===== src/rtl/pass_sched_pkg.sv =====
// pass_sched_pkg: state encoding and pass geometry shared by pass_sched and pass_addr_gen.
package pass_sched_pkg;

    typedef enum logic [1:0] {IDLE = 2'd0, RUN = 2'd1, DONE = 2'd2} state_t;

    // Address value that marks "no valid row/column".
    function automatic int sentinel(input int s);
        return s;
    endfunction

    // Non-stalled RUN cycles per pass: steps k = 0..S.
    function automatic int pass_len(input int s);
        return s + 1;
    endfunction

endpackage


===== src/rtl/pass_addr_gen.sv =====
// pass_addr_gen: step counter k with registered row address and column address skewed one step behind.
module pass_addr_gen
    import pass_sched_pkg::*;
#(
    parameter int S     = 8,
    parameter int ADDRW = 3
) (
    input  logic             clk,
    input  logic             reset,
    input  logic             i_clear,
    input  logic             i_step,
    input  logic             i_run_nxt,
    output logic             o_last,
    output logic [ADDRW:0]   o_addr_r,
    output logic [ADDRW:0]   o_addr_c,
    output logic             o_k0
);

    localparam logic [ADDRW:0] SENT   = (ADDRW+1)'(sentinel(S));
    localparam logic [ADDRW:0] K_LAST = (ADDRW+1)'(pass_len(S) - 1);
    localparam logic [ADDRW:0] ONE    = (ADDRW+1)'(1);

    logic [ADDRW:0] r_k;
    logic [ADDRW:0] r_addr_r;
    logic [ADDRW:0] r_addr_c;
    logic           r_k0;
    logic [ADDRW:0] w_k_nxt;
    logic [ADDRW:0] w_ar_nxt;
    logic [ADDRW:0] w_ac_nxt;

    // Outputs are computed from the next k so they line up with k in the same cycle.
    always_comb begin
        w_k_nxt  = i_clear ? '0 : (i_step ? r_k + ONE : r_k);
        w_ar_nxt = (i_run_nxt && w_k_nxt < SENT) ? w_k_nxt : SENT;
        w_ac_nxt = (i_run_nxt && w_k_nxt != '0) ? w_k_nxt - ONE : SENT;
    end

    always_ff @(posedge clk or posedge reset) begin
        if (reset) begin
            r_k      <= '0;
            r_addr_r <= SENT;
            r_addr_c <= SENT;
            r_k0     <= 1'b0;
        end else begin
            r_k      <= w_k_nxt;
            r_addr_r <= w_ar_nxt;
            r_addr_c <= w_ac_nxt;
            r_k0     <= i_run_nxt && (w_k_nxt == '0);
        end
    end

    assign o_last   = (r_k == K_LAST);
    assign o_addr_r = r_addr_r;
    assign o_addr_c = r_addr_c;
    assign o_k0     = r_k0;

endmodule


===== src/rtl/pass_sched.sv =====
// pass_sched: IDLE/RUN/DONE job scheduler issuing S+1-step passes back to back.
// Stall support is compiled in only when PASS_SCHED_STALL_EN is defined.
module pass_sched
    import pass_sched_pkg::*;
#(
    parameter int S     = 8,
    parameter int ADDRW = 3,
    parameter int PW    = 4
) (
    input  logic             clk,
    input  logic             reset,
    input  logic             start,
    input  logic [PW-1:0]    num_passes,
    input  logic             stall,
    output logic [ADDRW:0]   addr_r,
    output logic [ADDRW:0]   addr_c,
    output logic             acc_clr,
    output logic             busy,
    output logic             finished
);

    localparam logic [PW-1:0] ONE_P = PW'(1);

    state_t        r_state;
    state_t        w_state_nxt;
    logic [PW-1:0] r_p;
    logic [PW-1:0] r_np;
    logic          r_busy;
    logic          r_fin;
    logic          w_stall;
    logic          w_accept;
    logic          w_step;
    logic          w_end;
    logic          w_more;
    logic          w_last;
    logic          w_k0;
    logic          w_busy_nxt;
    logic          w_fin_nxt;

`ifdef PASS_SCHED_STALL_EN
    assign w_stall = stall;
`else
    logic w_unused_stall;
    assign w_unused_stall = stall;
    assign w_stall = 1'b0;
`endif

    always_comb begin
        w_accept    = (r_state != RUN) && start;
        w_step      = (r_state == RUN) && !w_stall;
        w_end       = w_step && w_last;
        w_more      = (r_p != r_np - ONE_P);
        w_state_nxt = w_accept ? RUN : ((w_end && !w_more) ? DONE : r_state);
    end

    always_comb begin
        w_busy_nxt = (w_state_nxt == RUN);
        w_fin_nxt  = (w_state_nxt == DONE);
    end

    always_ff @(posedge clk or posedge reset) begin
        if (reset) begin
            r_state <= IDLE;
            r_p     <= '0;
            r_np    <= ONE_P;
            r_busy  <= 1'b0;
            r_fin   <= 1'b0;
        end else begin
            r_state <= w_state_nxt;
            r_busy  <= w_busy_nxt;
            r_fin   <= w_fin_nxt;
            if (w_accept) begin
                r_p  <= '0;
                r_np <= (num_passes == '0) ? ONE_P : num_passes;
            end else if (w_end && w_more) begin
                r_p <= r_p + ONE_P;
            end
        end
    end

    pass_addr_gen #(.S(S), .ADDRW(ADDRW)) u_addr_gen (
        .clk      (clk),
        .reset    (reset),
        .i_clear  (w_accept || w_end),
        .i_step   (w_step),
        .i_run_nxt(w_busy_nxt),
        .o_last   (w_last),
        .o_addr_r (addr_r),
        .o_addr_c (addr_c),
        .o_k0     (w_k0)
    );

    // The k=0 flag persists through a stall; masking it keeps the pulse to one unstalled cycle.
    assign acc_clr  = w_k0 && !w_stall;
    assign busy     = r_busy;
    assign finished = r_fin;

endmodule


===== config.mk =====
export PLATFORM = asap7
export DESIGN_NAME = pass_sched
export DESIGN_NICKNAME = d
export VERILOG_FILES = /design/src/rtl/pass_sched_pkg.sv /design/src/rtl/pass_addr_gen.sv /design/src/rtl/pass_sched.sv
export SDC_FILE = /design/constraint.sdc
export NUM_CORES = 1
export LEC_CHECK = 0
export BUFFER_PORTS_ARGS = -buffer_cell BUFx2_ASAP7_75t_R
export CAP_MARGIN = 20
export CORE_ASPECT_RATIO = 1.75
export CORE_MARGIN = 1
export CORE_UTILIZATION = 60
export CORNER = WC
export DETAILED_ROUTE_END_ITERATION = 8
export PLACE_DENSITY = 0.83
export SYNTH_ARGS = -nofsm -noshare
export SYNTH_HDL_FRONTEND = slang
export SYNTH_SLANG_ARGS = --single-unit

===== constraint.sdc =====
# times in ps, capacitances in fF
create_clock -name clk -period 750 [get_ports clk]
set_input_delay 150 -clock clk [delete_from_list [all_inputs] [get_ports clk]]
set_output_delay 150 -clock clk [all_outputs]
set_load 2 [all_outputs]

===== asap7_excerpts/config.mk =====
# Excerpt of asap7/config.mk
# A value set with ?= is a default, which the design's own settings replace.
export DONT_USE_CELLS          = *x1p*_ASAP7* *xp*_ASAP7*
export DONT_USE_CELLS          += SDF* ICG*
export PLACE_DENSITY ?= 0.60
export MIN_ROUTING_LAYER       ?= M2
export MIN_CLK_ROUTING_LAYER   ?= M4
export MAX_ROUTING_LAYER       ?= M7

===== asap7_excerpts/tech.lef =====
# Excerpt of asap7/lef/asap7_tech_1x_201209.lef
LAYER M2
  TYPE ROUTING ;
  DIRECTION HORIZONTAL ;
  WIDTH 0.018 ;
  PITCH 0.045 0.036 ;
END M2
LAYER M3
  TYPE ROUTING ;
  DIRECTION VERTICAL ;
  PITCH 0.036 ;
  WIDTH 0.018 ;
END M3
LAYER M4
  TYPE ROUTING ;
  DIRECTION HORIZONTAL ;
  PITCH 0.048 ;
  WIDTH 0.024 ;
END M4
LAYER M5
  TYPE ROUTING ;
  DIRECTION VERTICAL ;
  PITCH 0.048 ;
  WIDTH 0.024 ;
END M5
LAYER M6
  TYPE ROUTING ;
  DIRECTION HORIZONTAL ;
  PITCH 0.064 ;
  WIDTH 0.032 ;
END M6
LAYER M7
  TYPE ROUTING ;
  DIRECTION VERTICAL ;
  PITCH 0.064 ;
  WIDTH 0.032 ;
  TYPE ROUTING ;
  DIRECTION VERTICAL ;
END M7
# Excerpt of asap7/lef/asap7sc7p5t_28_R_1x_220121a.lef
SITE asap7sc7p5t
  CLASS CORE ;
  SIZE 0.054 BY 0.270 ;
END asap7sc7p5t

===== asap7_excerpts/setRC.tcl =====
# Excerpt of asap7/setRC.tcl
# kohm/um and fF/um, for estimates until the routed wires are extracted.
set_layer_rc -layer M2 -resistance 4.62311E-02 -capacitance 1.84542E-01
set_layer_rc -layer M3 -resistance 3.63251E-02 -capacitance 1.53955E-01
set_layer_rc -layer M4 -resistance 2.03083E-02 -capacitance 1.89434E-01
set_layer_rc -layer M5 -resistance 1.93005E-02 -capacitance 1.71593E-01
set_layer_rc -layer M6 -resistance 1.18619E-02 -capacitance 1.76146E-01
set_layer_rc -layer M7 -resistance 1.25311E-02 -capacitance 1.47030E-01
set_wire_rc -signal -resistance 3.23151E-02 -capacitance 1.73323E-01
set_wire_rc -clock -resistance 5.13971E-02 -capacitance 1.44549E-01

===== asap7_excerpts/cells.lib =====
/* Parts of the Liberty data used for synthesis and timing (excerpt, values as in the source). It
   holds, for a selection of cell families, the type with the most instances after synthesis (run
   1). It also covers part of the worst setup path after synthesis (run 1). Some of that path's arcs
   have their delay table, with only the index points near the path's slews and loads. All files
   have the units and conditions of the first. Everything else is left out. */
/* asap7/lib/NLDM/asap7sc7p5t_INVBUF_RVT_SS_nldm_220122.lib.gz */
library (asap7sc7p5t_INVBUF_RVT_SS_nldm_211120) {
  delay_model : table_lookup;
  capacitive_load_unit (1,ff);
  leakage_power_unit : "1pW";
  time_unit : "1ps";
  voltage_unit : "1V";
  nom_temperature : 100;
  nom_voltage : 0.63;
  operating_conditions (PVT_0P63V_100C) {
    process : 1;
    temperature : 100;
    voltage : 0.63;
  }
  lu_table_template (delay_template_7x7_x1) {
    variable_1 : input_net_transition;
    variable_2 : total_output_net_capacitance;
  }
  cell (BUFx6f_ASAP7_75t_R) {
    area : 0.1458;
    pin (Y) {
      direction : output;
      function : "A";
      max_capacitance : 184.32;
      timing () {
        related_pin : "A";
        timing_sense : positive_unate;
        timing_type : combinational;
        cell_rise (delay_template_7x7_x1) {
          index_1 ("20, 40");
          index_2 ("2.88, 5.76, 11.52");
          values ( \
            "26.0903, 29.8465, 36.5101", \
            "32.6793, 36.4116, 43.1712" \
          );
        }
      }
    }
    pin (A) {
      direction : input;
      capacitance : 1.11924;
    }
  }
  cell (INVx1_ASAP7_75t_R) {
    area : 0.04374;
    leakage_power () {
      value : 707.158;
    }
    pin (Y) {
      direction : output;
      function : "!A";
      max_capacitance : 46.08;
    }
    pin (A) {
      direction : input;
      capacitance : 0.578766;
    }
  }
}
/* asap7/lib/NLDM/asap7sc7p5t_SEQ_RVT_SS_nldm_220123.lib */
library (asap7sc7p5t_SEQ_RVT_SS_nldm_220123) {
  lu_table_template (delay_template_7x7) {
    variable_1 : input_net_transition;
    variable_2 : total_output_net_capacitance;
  }
  cell (DFFASRHQNx1_ASAP7_75t_R) {
    area : 0.37908;
    leakage_power () {
      value : 4004.39;
    }
    pin (QN) {
      direction : output;
      function : "IQN";
      max_capacitance : 46.08;
      timing () {
        related_pin : "CLK";
        timing_sense : non_unate;
        timing_type : rising_edge;
        cell_rise (delay_template_7x7) {
          index_1 ("5, 10");
          index_2 ("0.72, 1.44, 2.88");
          values ( \
            "75.4111, 83.5419, 97.0244", \
            "77.2531, 85.3986, 98.8772" \
          );
        }
      }
    }
    pin (CLK) {
      direction : input;
      capacitance : 0.433982;
    }
    pin (D) {
      direction : input;
      capacitance : 0.527811;
    }
    pin (RESETN) {
      direction : input;
      capacitance : 0.704025;
    }
    pin (SETN) {
      direction : input;
      capacitance : 1.02641;
    }
    ff (IQN,IQNN) {
      clear : "!SETN";
      clocked_on : "CLK";
      next_state : "!D";
      preset : "!RESETN";
    }
  }
}
/* asap7/lib/NLDM/asap7sc7p5t_SIMPLE_RVT_SS_nldm_211120.lib.gz */
library (asap7sc7p5t_SIMPLE_RVT_SS_nldm_211120) {
  lu_table_template (delay_template_7x7_x1) {
    variable_1 : input_net_transition;
    variable_2 : total_output_net_capacitance;
  }
  cell (AND3x2_ASAP7_75t_R) {
    area : 0.10206;
    pin (Y) {
      direction : output;
      function : "(A * B * C)";
      max_capacitance : 92.16;
      timing () {
        related_pin : "B";
        timing_sense : positive_unate;
        timing_type : combinational;
        cell_rise (delay_template_7x7_x1) {
          index_1 ("20, 40");
          index_2 ("1.44, 2.88");
          values ( \
            "44.3082, 50.9473", \
            "49.2692, 55.7519" \
          );
        }
      }
    }
    pin (A) {
      direction : input;
      capacitance : 0.548068;
    }
    pin (B) {
      direction : input;
      capacitance : 0.509482;
    }
    pin (C) {
      direction : input;
      capacitance : 0.542222;
    }
  }
  cell (NAND2x1_ASAP7_75t_R) {
    area : 0.08748;
    leakage_power () {
      value : 1019.9;
    }
    pin (Y) {
      direction : output;
      function : "(!A) + (!B)";
      max_capacitance : 46.08;
      timing () {
        related_pin : "A";
        timing_sense : negative_unate;
        timing_type : combinational;
        cell_fall (delay_template_7x7_x1) {
          index_1 ("5, 10, 20, 40");
          index_2 ("0.72, 1.44");
          values ( \
            "10.402, 13.6025", \
            "12.0322, 15.2586", \
            "14.6827, 18.1063", \
            "18.3263, 22.4295" \
          );
        }
      }
    }
    pin (A) {
      direction : input;
      capacitance : 0.924899;
    }
    pin (B) {
      direction : input;
      capacitance : 0.924444;
    }
  }
  cell (OR4x2_ASAP7_75t_R) {
    area : 0.11664;
    pin (Y) {
      direction : output;
      function : "(A) + (B) + (C) + (D)";
      max_capacitance : 92.16;
      timing () {
        related_pin : "D";
        timing_sense : positive_unate;
        timing_type : combinational;
        cell_fall (delay_template_7x7_x1) {
          index_1 ("10, 20");
          index_2 ("1.44, 2.88, 5.76");
          values ( \
            "71.624, 78.9648, 90.3774", \
            "73.4772, 80.8113, 92.2387" \
          );
        }
      }
    }
    pin (A) {
      direction : input;
      capacitance : 0.552405;
    }
    pin (B) {
      direction : input;
      capacitance : 0.507768;
    }
    pin (C) {
      direction : input;
      capacitance : 0.505396;
    }
    pin (D) {
      direction : input;
      capacitance : 0.523285;
    }
  }
}

After elaboration in Yosys (flattened, before gate mapping)
Cells that the tools add are included.

Add/subtract/negate cells: 4. Magnitude comparators: 1. Eq/ne operators: 6. Muxes and demuxes: 9. Reductions and logical operators: 13.

Operator list (number): $mux 4 (7); $add 4x1->4 const B (2); $logic_not 4->1 (2); $sub 4x1->4 const B (2); $logic_and 1x1->1 (7); $eq 2x1->1 const B (2); $eq 4x4->1 const B (1); $lt 4x4->1 const B (1); $mux 2 (2); $ne 4x4->1 (1); $reduce_bool 4->1 (1); $eq 2x2->1 const B (1); $ne 2x1->1 const B (1); $reduce_bool 2->1 (1); $logic_not 1->1 (1); $logic_or 1x1->1 (1).

Bits in registers: 25. Input bits: 8. Output and inout bits: 11. Logic and storage cells: 42.

Depth between registers and ports, before layout
Gate-level depths: netlist (run 1).

Depth in word-level cells: 9. Gate-level depth with buffers: 8.

Cells and area by module
A second synthesis (run 1) with hierarchy kept.

Cell total of the unflattened synthesis: 160. Area, all modules: 21.535 µm².

By module, submodules not included: pass_sched (instances 1, cells an instance 91, area each 11.737 µm², sequential area each 4.549 µm²); pass_addr_gen (instances 1, cells an instance 69, area each 9.798 µm², sequential area each 4.928 µm²).

Worst setup path after synthesis (run 1)
Ideal clock, no wire load.

Path type: register -> register. Start: register u_addr_gen.r_k[0]. End: register r_p[3]. Library setup time: 35.3 ps. Data arrival time: 369.4 ps. Path slack: 345.4 ps. Stages on the path, launching flop included: 8. Buffers on the path: 2. Period minus slack after synthesis: 404.6 ps. Cell sequence: DFFASRHQNx1 BUFx6f NAND2x1 OR5x1 BUFx6f OR4x2 OAI21x1 AND3x2.

Cells in the longest elaborated chain, start to end: 4.

RTL lines: start, declared (RTL line pass_addr_gen.sv:23) `logic [ADDRW:0] r_k;`; start signal, assigned (RTL line pass_addr_gen.sv:45) `r_k <= w_k_nxt;`; $eq 4x4->1 (RTL line pass_addr_gen.sv:52) `assign o_last = (r_k == K_LAST);`; $logic_and 1x1->1 (RTL line pass_sched.sv:51) `w_end = w_step && w_last;`; $logic_and 1x1->1 (RTL line pass_sched.sv:75) `end else if (w_end && w_more) begin`; $reduce_bool 2->1 (no line); end signal, assigned (RTL line pass_sched.sv:76) `r_p <= r_p + ONE_P;`; end, declared (RTL line pass_sched.sv:26) `logic [PW-1:0] r_p;`.

No other way between the ends. A chain may end at the register's enable or synchronous reset.

Worst setup path after layout (run 1)
Start: register r_p[1]. End: register r_p[3].

Cells in the longest elaborated chain, start to end: 3.

RTL lines (RTL line): $add 4x1->4 or $ne 4x4->1 (tied branches) (pass_sched.sv:76, pass_sched.sv:52); $mux 4 or $logic_and 1x1->1 (tied branches) (pass_sched.sv:75); $mux 4 or $reduce_bool 2->1 (tied branches).

Parallel ways exist; a longest one is shown, timed or not. The select of a mux whose other input is x is not followed.

Cells and area after synthesis (run 1), for the excerpt's cell types
Cells by type: DFFASRHQNx1 (number 25, total area 9.477 µm²); INVx1 (number 23, total area 1.006 µm²); NAND2x1 (number 10, total area 0.875 µm²); BUFx6f (number 2, total area 0.292 µm²); AND3x2 (number 2, total area 0.204 µm²); OR4x2 (number 1, total area 0.117 µm²); other types (25) (number 67, total area 7.275 µm²); total (number 130, total area 19.246 µm²).

Cell delays on the worst setup path before layout (run 1)
Ideal clock, no wire load.

Path type: register -> register. Launch clock arrival: 0.0 ps.

Arcs: DFFASRHQNx1 (timing arc CLK -> QN, transitions rise -> rise, input transition 0.0 ps, fanout 1, output load 1.12 fF, cell delay 78.1 ps, output arrival 78.1 ps); BUFx6f (timing arc A -> Y, transitions rise -> rise, input transition 36.4 ps, fanout 8, output load 5.49 fF, cell delay 34.9 ps, output arrival 113.0 ps); NAND2x1 (timing arc A -> Y, transitions rise -> fall, input transition 19.9 ps, fanout 1, output load 0.47 fF, cell delay 13.5 ps, output arrival 126.4 ps); OR5x1 (timing arc E -> Y, transitions fall -> fall, input transition 23.0 ps, fanout 1, output load 1.12 fF, cell delay 78.1 ps, output arrival 204.5 ps); BUFx6f (timing arc A -> Y, transitions fall -> fall, input transition 31.1 ps, fanout 8, output load 5.01 fF, cell delay 35.1 ps, output arrival 239.7 ps); OR4x2 (timing arc D -> Y, transitions fall -> fall, input transition 16.1 ps, fanout 1, output load 0.87 fF, cell delay 69.9 ps, output arrival 309.5 ps); OAI21x1 (timing arc A2 -> Y, transitions fall -> rise, input transition 25.0 ps, fanout 1, output load 0.51 fF, cell delay 18.5 ps, output arrival 328.1 ps); AND3x2 (timing arc B -> Y, transitions rise -> rise, input transition 24.8 ps, fanout 1, output load 0.53 fF, cell delay 41.3 ps, output arrival 369.4 ps).

Data arrival time: 369.4 ps. Data required time: 714.7 ps. Path slack: 345.4 ps.

==> run_results.csv, run 1 <==
group,metric,value,unit
timing,fin_ws,254,ps
drt,vias_per_cell,5.41,
placed_design,dpl.hpwl,234,um
timing,final_max_slew_viol_count,0,
placed_design,routabilityCongestion,0.521,
floorplan,core-area,30.7,um2
pwr,p_sw_frac,0.371,
pwr,internal_power,0.0000990,W
worst_setup_path,worstSetupPathType,"reg2reg",
worst_setup_path,cp-startpoint,"r_p[1]",
timing,setup_viol,0,
drt,drt-pass1-iter-count,2,
timing,hold_violations,0,
worst_setup_path,cp-endpoint,"r_p[3]",
timing,max_freq,2.02,GHz
worst_setup_path,slowest_stage,"DFFASRHQNx1",
yosys,ys.flop_type,"DFFASRHQNx1",
yosys,synth_cell_types,31,
yosys,yosysTopAreaCell,"DFFASRHQNx1",
floorplan,dieArea,59.6,um2
clocking,ctsLongestPathBuffers,2,
timing,rsz0062_at_grt,"false",
floorplan,start_util,0.627,
pwr,power.share.clock,0.081,
placed_design,dp_cells,216,
pwr,fin_total_pwr,0.000158,W
cells_and_area,multiInputGateArea,7.77,um2
floorplan,die_y,9.49,um
status,status,"completed",
cells_and_area,syn_to_final_growth,17.0,%
yosys,yosysSeqAreaShare,0.492,
cells_and_area,drive_above_1_share,0.331,
drt,drtAntennaViolNets,0,
worst_setup_path,worstSetupEndpointType,"flip-flop",
pwr,vdd_ir_drop_max,2.02,mV
clocking,cts_setup_buffers,0,
run,drv_cap,0,
cells_and_area,seq_area,9.48,um2
global_routing,grt-ovfl-total,0,
yosys,synth_top_area_frac,0.492,
yosys,yosys_warnings,1,
timing,fin_setup_tns,0,ps
yosys,synth.most_common_cell,"DFFASRHQNx1",
clocking,htreeDepth,1,
cells_and_area,instances_no_fill,220,
worst_setup_path,worstPathCellList,"XNOR2x2 -> OR3x1 -> AOI211x1 -> OR5x1 -> AND3x2",
global_routing,grt_pass1_vias,1154,
clocking,cts_tree,"done",
drt,routed_wl,295,um
clocking,clk_pin_slew_worst_paths,61,ps
yosys,netlist_top_cells_count,"DFFASRHQNx1, INVx1, NAND2x1, OA21x2, XNOR2x2",
timing,maxSlewHeadroom,0.264,
global_routing,grt_pass1_wl,479,um
worst_setup_path,path_buf_inv,0,
cells_and_area,n_antenna_cell,0,
placed_design,pre_cts_ws,266,ps
yosys,synthTopCellsByArea,"DFFASRHQNx1, XNOR2x2, INVx1",
cells_and_area,n_fill_cell,175,
worst_setup_path,setup.worst_path.start_class,"flip-flop",
yosys,synthArstFlopShare,1.00,
min_path,worstHoldPathType,"reg2reg",
yosys,synth_seq_cells,25,
worst_setup_path,reg2reg_from,"r_p[1]",
timing,period_share,0.661,
worst_setup_path,crit_path_max_incr_delay,125,ps
pwr,seq_power_share,0.395,
drt,wl_per_cell,1.34,um
clocking,cts_buffers,3,
pwr,p_comb_frac,0.524,
worst_setup_path,reg2reg_slack,254,ps
yosys,synth_area,19.2,um2
global_routing,grt_usage,0.0626,
floorplan,std_cell_rows,27,
clocking,cts.sinks,25,
clocking,hold_buffers,0,
worst_setup_path,rr_endpoint,"r_p[3]",
yosys,syn_inst,130,
timing,period_minus_slack,496,ps
pwr,power_switching,0.0000585,W
floorplan,die_x,6.28,um
drt,drtIter0Drc,27,
global_routing,grt_max_degree,19,
worst_setup_path,cp.arrival,543,ps
worst_setup_path,path_max_fanout,11,
cells_and_area,final_util,0.734,
cells_and_area,fin_nets,175,
timing,tightest_slew,235,ps
pwr,power_density,7000,mW/mm2
worst_setup_path,path_depth,5,
placed_design,port_buffers,17,
clocking,cts-resized-gates,0,
pwr,leakagePower,195,nW
floorplan,num_io_pins,19,
worst_setup_path,required,797,ps
worst_setup_path,reg2reg_depth,5,
clocking,clk_latency,72,ps
clocking,cts_root_buf,"BUFx2",
yosys,syn_avg_cell_area,0.148,um2
timing,fin_skew,7.62,ps
drt,drc_errors,0,
drt,detailroute.via_count,1190,
worst_setup_path,critPathTopFamily,"simple AND/OR/NAND/NOR gates",
==> cell usage in the layout, fill, tap and decap left out, types with 2 or more instances in the layout <==
cell type,count
AO21x1,3
INVx1,23
OA211x2,4
XNOR2x2,7
OR3x1,4
BUFx2,22
AND3x2,2
OR5x1,2
TIEHIx1,25
OA21x2,8
NAND2x1,10
DFFASRHQNx1,25
XOR2x2,2
OR2x2,3
AND2x2,5
AND3x1,5
OAI21x1,5
==> cell type report <==
cell class | count | share of cell area
Inverter | 23 | 0.0447
Sequential cell | 25 | 0.421
Tap cell | 54 | 0.0699
Timing Repair Buffer | 18 | 0.0583
Tie cell | 25 | 0.0485
Clock buffer | 4 | 0.0129
Multi-Input combinational cell | 71 | 0.345
==> kinds of logic after synthesis <==
group,synth area share
AOI/OAI and AO/OA,0.139
xor gates and xnor gates,0.0750
buffers and inverters,0.102
DFF,0.492
other,0.00227
and+or+nand+nor,0.189
==> how the worst min path moves through the flow <==
stage,slack (ps),cells after the start,from,to
after detailed placement,100,1,r_state[0],r_state[0]
after floorplan,90,1,r_np[0],r_np[0]
final,98,1,r_np[0],r_np[0]
after CTS,98,1,r_state[0],r_state[0]
after global routing,101,1,r_state[0],r_state[0]
after global placement,97,1,r_np[0],r_np[0]
==> layer usage <==
metal,routed length (um),vias to the layer above,global-route usage
M7,0,-,0
M6,0,0,0
M5,14,0,0.0332
M4,17,13,0.0123
M3,178,69,0.158
M2,85,649,0.0956
M1,-,459,-
==> sequential cells by signal (all words and copies together), names as in the netlist <==
| register | cells |
|---|---|
| busy | 1 |
| finished | 1 |
| r_np | 4 |
| r_p | 4 |
| r_state | 2 |
| u_addr_gen.o_addr_c | 4 |
| u_addr_gen.o_addr_r | 4 |
| u_addr_gen.o_k0 | 1 |
| u_addr_gen.r_k | 4 |
==> per-stage QoR <==
step	hold WS [ps]	instance area, um2
6_report	97.7	22.5
5_1_grt	101	22.5
4_1_cts	97.9	22.5
3_5_place_dp	99.7	22.2
3_3_place_gp	97.1	22.2
2_1_floorplan	89.6	20.3
==> power groups by stage <==
| stage | Sequential [W] | Clock (W) | Combinational, W |
|---|---|---|---|
| final | 0.0000623 | 0.0000129 | 0.0000826 |
| after global routing | 0.0000632 | 0.0000134 | 0.0000858 |
| after CTS | 0.0000623 | 0.0000129 | 0.0000827 |
| after detailed placement | 0.0000633 | 0 | 0.0000826 |
| after global placement | 0.0000629 | 0 | 0.0000807 |
| after floorplan | 0.0000589 | 0 | 0.0000815 |
No activity file was read; power rests on OpenSTA's default activity.
==> run 2, diff against run 1 <==
--- a/config.mk
+++ b/config.mk
@@ -9,10 +9,10 @@
 export CAP_MARGIN = 20
 export CORE_ASPECT_RATIO = 1.75
 export CORE_MARGIN = 1
-export CORE_UTILIZATION = 60
+export CORE_UTILIZATION = 57
 export CORNER = WC
 export DETAILED_ROUTE_END_ITERATION = 8
-export PLACE_DENSITY = 0.83
+export PLACE_DENSITY = 0.79
 export SYNTH_ARGS = -nofsm -noshare
 export SYNTH_HDL_FRONTEND = slang
 export SYNTH_SLANG_ARGS = --single-unit
==> constraint.sdc (replaced) <==
# times in ps, capacitances in fF
create_clock -name clk -period 460 [get_ports clk]
set_input_delay 92 -clock clk [delete_from_list [all_inputs] [get_ports clk]]
set_output_delay 92 -clock clk [all_outputs]
set_load 2 [all_outputs]
==> run_results.csv, run 2 (same netlist as run 1, synthesis figures left out) <==
group,metric,value,unit
clocking,ctsLongestPathBuffers,2,
timing,period_share,0.936,
clocking,cts-resized-gates,0,
placed_design,pre_cts_ws,38.4,ps
cells_and_area,multiInputGateArea,7.77,um2
pwr,vdd_ir_drop_max,3.82,mV
pwr,power_switching,0.0000962,W
cells_and_area,n_antenna_cell,0,
timing,rsz0062_at_grt,"false",
worst_setup_path,required,508,ps
floorplan,core-area,32.7,um2
global_routing,grt_pass1_vias,1239,
global_routing,grt_pass1_wl,527,um
floorplan,dieArea,61.9,um2
clocking,cts_setup_buffers,0,
timing,hold_violations,0,
cells_and_area,drive_above_1_share,0.347,
drt,wl_per_cell,1.32,um
pwr,power.share.clock,0.081,
timing,fin_skew,7.68,ps
cells_and_area,fin_nets,179,
pwr,power_density,11400,mW/mm2
drt,drc_errors,0,
clocking,hold_buffers,0,
status,status,"completed",
placed_design,port_buffers,17,
pwr,seq_power_share,0.382,
worst_setup_path,cp.arrival,478,ps
cells_and_area,mostFrequentLayoutCells,"DFFASRHQNx1, TIEHIx1, BUFx2, INVx1, NAND2x1",
worst_setup_path,setup.worst_path.start_class,"flip-flop",
clocking,cts.sinks,25,
timing,fin_ws,29.6,ps
timing,setup_viol,0,
cells_and_area,seq_area,9.48,um2
floorplan,die_y,9.69,um
cells_and_area,final_util,0.701,
placed_design,dpl.hpwl,249,um
timing,period_minus_slack,430,ps
cells_and_area,syn_to_final_growth,19.0,%
clocking,htreeDepth,1,
drt,routed_wl,298,um
pwr,internal_power,0.000164,W
clocking,cts_tree,"done",
drt,detailroute.via_count,1185,
drt,vias_per_cell,5.24,
pwr,p_sw_frac,0.370,
worst_setup_path,path_max_fanout,6,
global_routing,grt_usage,0.0672,
clocking,cts_root_buf,"BUFx2",
clocking,clk_latency,74,ps
floorplan,num_io_pins,19,
drt,drt-pass1-iter-count,3,
pwr,p_comb_frac,0.537,
clocking,clk_pin_slew_worst_paths,62,ps
timing,maxSlewHeadroom,0.325,
placed_design,routabilityCongestion,0.515,
drt,drtAntennaViolNets,0,
cells_and_area,n_fill_cell,187,
floorplan,std_cell_rows,28,
worst_setup_path,worstSetupEndpointType,"flip-flop",
timing,tightest_slew,216,ps
global_routing,grt-ovfl-total,0,
drt,drtIter0Drc,11,
floorplan,die_x,6.39,um
timing,fin_setup_tns,0,ps
min_path,worstHoldPathType,"in2reg",
run,drv_cap,0,
timing,max_freq,2.32,GHz
global_routing,grt_max_degree,16,
timing,final_max_slew_viol_count,0,
floorplan,start_util,0.589,
clocking,cts_buffers,3,
pwr,leakagePower,201,nW
worst_setup_path,worstSetupPathType,"reg2reg",
## run 2: changes by cell type in the layout (fill, tap and decap cells not counted), sizes merged
| cell | change |
|---|---|
| BUF | +4 |
## run 2: final timing paths
| path | from | endpoint | slack (ps) | cells past startpoint |
|---|---|---|---|---|
| worst min register to register | r_np[0] | r_np[0] | 100 | 1 |
| worst max register to register | u_addr_gen.r_k[1] | u_addr_gen.o_k0 | 30 | 5 |
| max in group asynchronous | reset | u_addr_gen.r_k[3] | 264 | 3 |
| worst max-delay path | u_addr_gen.r_k[1] | u_addr_gen.o_k0 | 30 | 5 |
| worst min-delay path | num_passes[1] | r_np[1] | 42 | 2 |
| min in group asynchronous | reset | u_addr_gen.o_k0 | 62 | 2 |
## run 2: worst max-delay path, stage by stage, from the launching register on
cell         delay [ps]
DFFASRHQNx1         135
OR2x4                72
OR4x1                72
XOR2x2               51
NAND2x1              29
AND3x2               46
## run 2: through the flow
step                instance area [um2]  hold WS [ps]  power [W]  cells
global placement                   22.6          99.0   0.000238    222
finish                             22.9          42.2   0.000260    226
floorplan                          20.3          89.6   0.000229    154
CTS                                22.9          42.3   0.000261    226
global route                       22.9          39.4   0.000271    226
detailed placement                 22.6           103   0.000241    222
## run 2: cell type report
cell class	instances	share of cell area
multi-input cells	71	0.339
flip-flops and latches	25	0.414
clock buffers	4	0.0127
well taps	56	0.0713
tie cells	25	0.0477
repair buffers	22	0.0713
inverters	23	0.0439
## run 2: per-layer routing
layer / vias to the layer above / routed length, um / global-route usage
M1: 467 / - / -
M2: 660 / 82 / 0.103
M3: 45 / 184 / 0.171
M4: 13 / 19 / 0.0181
M5: 0 / 12 / 0.0294
M6: 0 / 0 / 0
M7: - / 0 / 0
## run 2: power by group through the flow
stage / Sequential [W] / Combinational, W / Clock [W]
after global routing: 0.000101 / 0.000148 / 0.0000224
after floorplan: 0.0000960 / 0.000133 / 0
after detailed placement: 0.000101 / 0.000140 / 0
after CTS: 0.0000995 / 0.000140 / 0.0000213
after global placement: 0.000100 / 0.000138 / 0
final: 0.0000994 / 0.000140 / 0.0000210
==> run 3, diff against run 2 <==
--- a/config.mk
+++ b/config.mk
@@ -7,7 +7,7 @@
 export LEC_CHECK = 0
 export BUFFER_PORTS_ARGS = -buffer_cell BUFx2_ASAP7_75t_R
 export CAP_MARGIN = 20
-export CORE_ASPECT_RATIO = 1.75
+export CORE_ASPECT_RATIO = 0.6
 export CORE_MARGIN = 1
 export CORE_UTILIZATION = 57
 export CORNER = WC
==> run_results.csv, run 3 (same netlist as run 1, synthesis figures left out) <==
group,metric,value,unit
cells_and_area,layout_commonest_cell,"BUFx2",
clocking,cts_buffers,3,
worst_setup_path,path_max_fanout,8,
drt,vias_per_cell,6.20,
pwr,power.share.clock,0.079,
floorplan,num_io_pins,19,
floorplan,dieArea,61.8,um2
cells_and_area,drive_above_1_share,0.351,
global_routing,use_m4,0.0269,
clocking,clk_pin_slew_worst_paths,61,ps
pwr,vdd_ir_drop_max,3.62,mV
global_routing,grt_use_m3,0.128,
drt,wl_per_cell,1.50,um
worst_setup_path,setup.worst_path.start_class,"flip-flop",
global_routing,grt_pass1_vias,1193,
clocking,cts.sinks,25,
pwr,p_sw_frac,0.371,
drt,drt-pass1-iter-count,2,
floorplan,std_cell_rows,16,
cells_and_area,syn_to_final_growth,15.7,%
worst_setup_path,reg2reg_depth,5,
placed_design,port_buffers,17,
drt,drc_errors,0,
floorplan,core-area,32.2,um2
drt,drtAntennaViolNets,0,
pwr,leakagePower,201,nW
clocking,htreeDepth,1,
worst_setup_path,cp.arrival,485,ps
cells_and_area,final_util,0.692,
clocking,cts_setup_buffers,0,
timing,setup_viol,0,
placed_design,routabilityCongestion,0.482,
worst_setup_path,worstPathCellList,"NAND2x1 -> OR5x1 -> OR4x2 -> OAI21x1 -> AND3x2",
global_routing,grt_pass1_wl,518,um
min_path,worstHoldPathType,"in2reg",
floorplan,die_y,6.50,um
pwr,internal_power,0.000164,W
timing,fin_ws,21.8,ps
placed_design,dpl.hpwl,244,um
clocking,cts-resized-gates,0,
floorplan,start_util,0.598,
cells_and_area,n_fill_cell,163,
pwr,seq_power_share,0.371,
global_routing,grt_max_degree,18,
worst_setup_path,slowest_stage,"DFFASRHQNx1",
clocking,ctsLongestPathBuffers,2,
worst_setup_path,path_buf_inv,0,
pwr,p_comb_frac,0.549,
timing,tightest_slew,238,ps
pwr,power_switching,0.0000971,W
clocking,hold_buffers,0,
worst_setup_path,reg2reg_slack,22,ps
drt,routed_wl,305,um
global_routing,use_m2,0.158,
worst_setup_path,critPathTopFamily,"simple AND/OR/NAND/NOR gates",
timing,fin_skew,8.22,ps
cells_and_area,mostFrequentLayoutCells,"BUFx2, DFFASRHQNx1, TIEHIx1, INVx1, NAND2x1",
timing,max_freq,2.28,GHz
drt,detailroute.via_count,1259,
cells_and_area,n_antenna_cell,0,
timing,period_share,0.953,
clocking,cts_root_buf,"BUFx2",
run,drv_cap,0,
global_routing,grt-busiest-layer,"M2",
floorplan,die_x,9.50,um
worst_setup_path,worstSetupPathType,"reg2reg",
timing,period_minus_slack,438,ps
drt,drtIter0Drc,5,
placed_design,dp_cells,199,
pwr,power_density,11800,mW/mm2
cells_and_area,fin_nets,180,
worst_setup_path,worstSetupEndpointType,"flip-flop",
min_path,hold_depth,2,
timing,maxSlewHeadroom,0.256,
clocking,cts_tree,"done",
status,status,"completed",
timing,fin_setup_tns,0,ps
clocking,clk_latency,73,ps
timing,rsz0062_at_grt,"false",
global_routing,grt-ovfl-total,0,
worst_setup_path,path_depth,5,
timing,final_max_slew_viol_count,0,
worst_setup_path,crit_path_max_incr_delay,129,ps
global_routing,grt_usage,0.0664,
timing,hold_violations,0,
placed_design,pre_cts_ws,36.2,ps
worst_setup_path,required,506,ps
timing,whs,43.2,ps
cells_and_area,instances_no_fill,203,
[run 3: changes by cell type in the layout (fill, tap and decap cells not counted), sizes merged]
cell,delta
BUF,+1
[run 3: stage by stage]
step / power (W) / instance area, um2
after floorplan: 0.000229 / 20.3
after global placement: 0.000238 / 22.0
after detailed placement: 0.000242 / 22.0
after CTS: 0.000262 / 22.3
after global routing: 0.000272 / 22.3
final: 0.000262 / 22.3
[run 3: path summary, 6_finish.rpt]
check	endpoint	startpoint
worst max-delay path	r_p[3]	u_addr_gen.r_k[1]
worst min-delay path	r_np[2]	num_passes[2]
worst max register to register	r_p[3]	u_addr_gen.r_k[1]
worst min register to register	r_np[0]	r_np[0]
max in group asynchronous	u_addr_gen.r_k[2]	reset
min in group asynchronous	r_p[3]	reset
[run 3: per-layer routing]
metal / wire length [um] / up-vias
M1: - / 469
M2: 115 / 696
M3: 143 / 86
M4: 40 / 8
M5: 5 / 0
M6: 0 / 0
M7: 0 / -
[run 3: final cells by class]
class	count	area, um2	area share
multi-input combinational	71	7.77	0.349
timing repair buffer	23	1.69	0.0760
sequential	25	9.48	0.426
tap	32	0.933	0.0419
inverter	23	1.01	0.0452
tie	25	1.09	0.0491
clock buffer	4	0.292	0.0131
[run 3: power groups by stage]
stage / combinational (W) / sequential, W / clock [W]
4_1_cts: 0.000144 / 0.0000973 / 0.0000211
5_1_grt: 0.000150 / 0.0000987 / 0.0000227
2_1_floorplan: 0.000133 / 0.0000960 / 0
3_3_place_gp: 0.000140 / 0.0000983 / 0
6_report: 0.000144 / 0.0000972 / 0.0000208
3_5_place_dp: 0.000143 / 0.0000989 / 0
[run 3: worst reg2reg max path, delay by kind of cell, from the launching register on]
| family | cells | stage delay [ps] |
|---|---|---|
| flops | 1 | 129 |
| compound gates | 1 | 20 |
| simple gates | 4 | 263 |
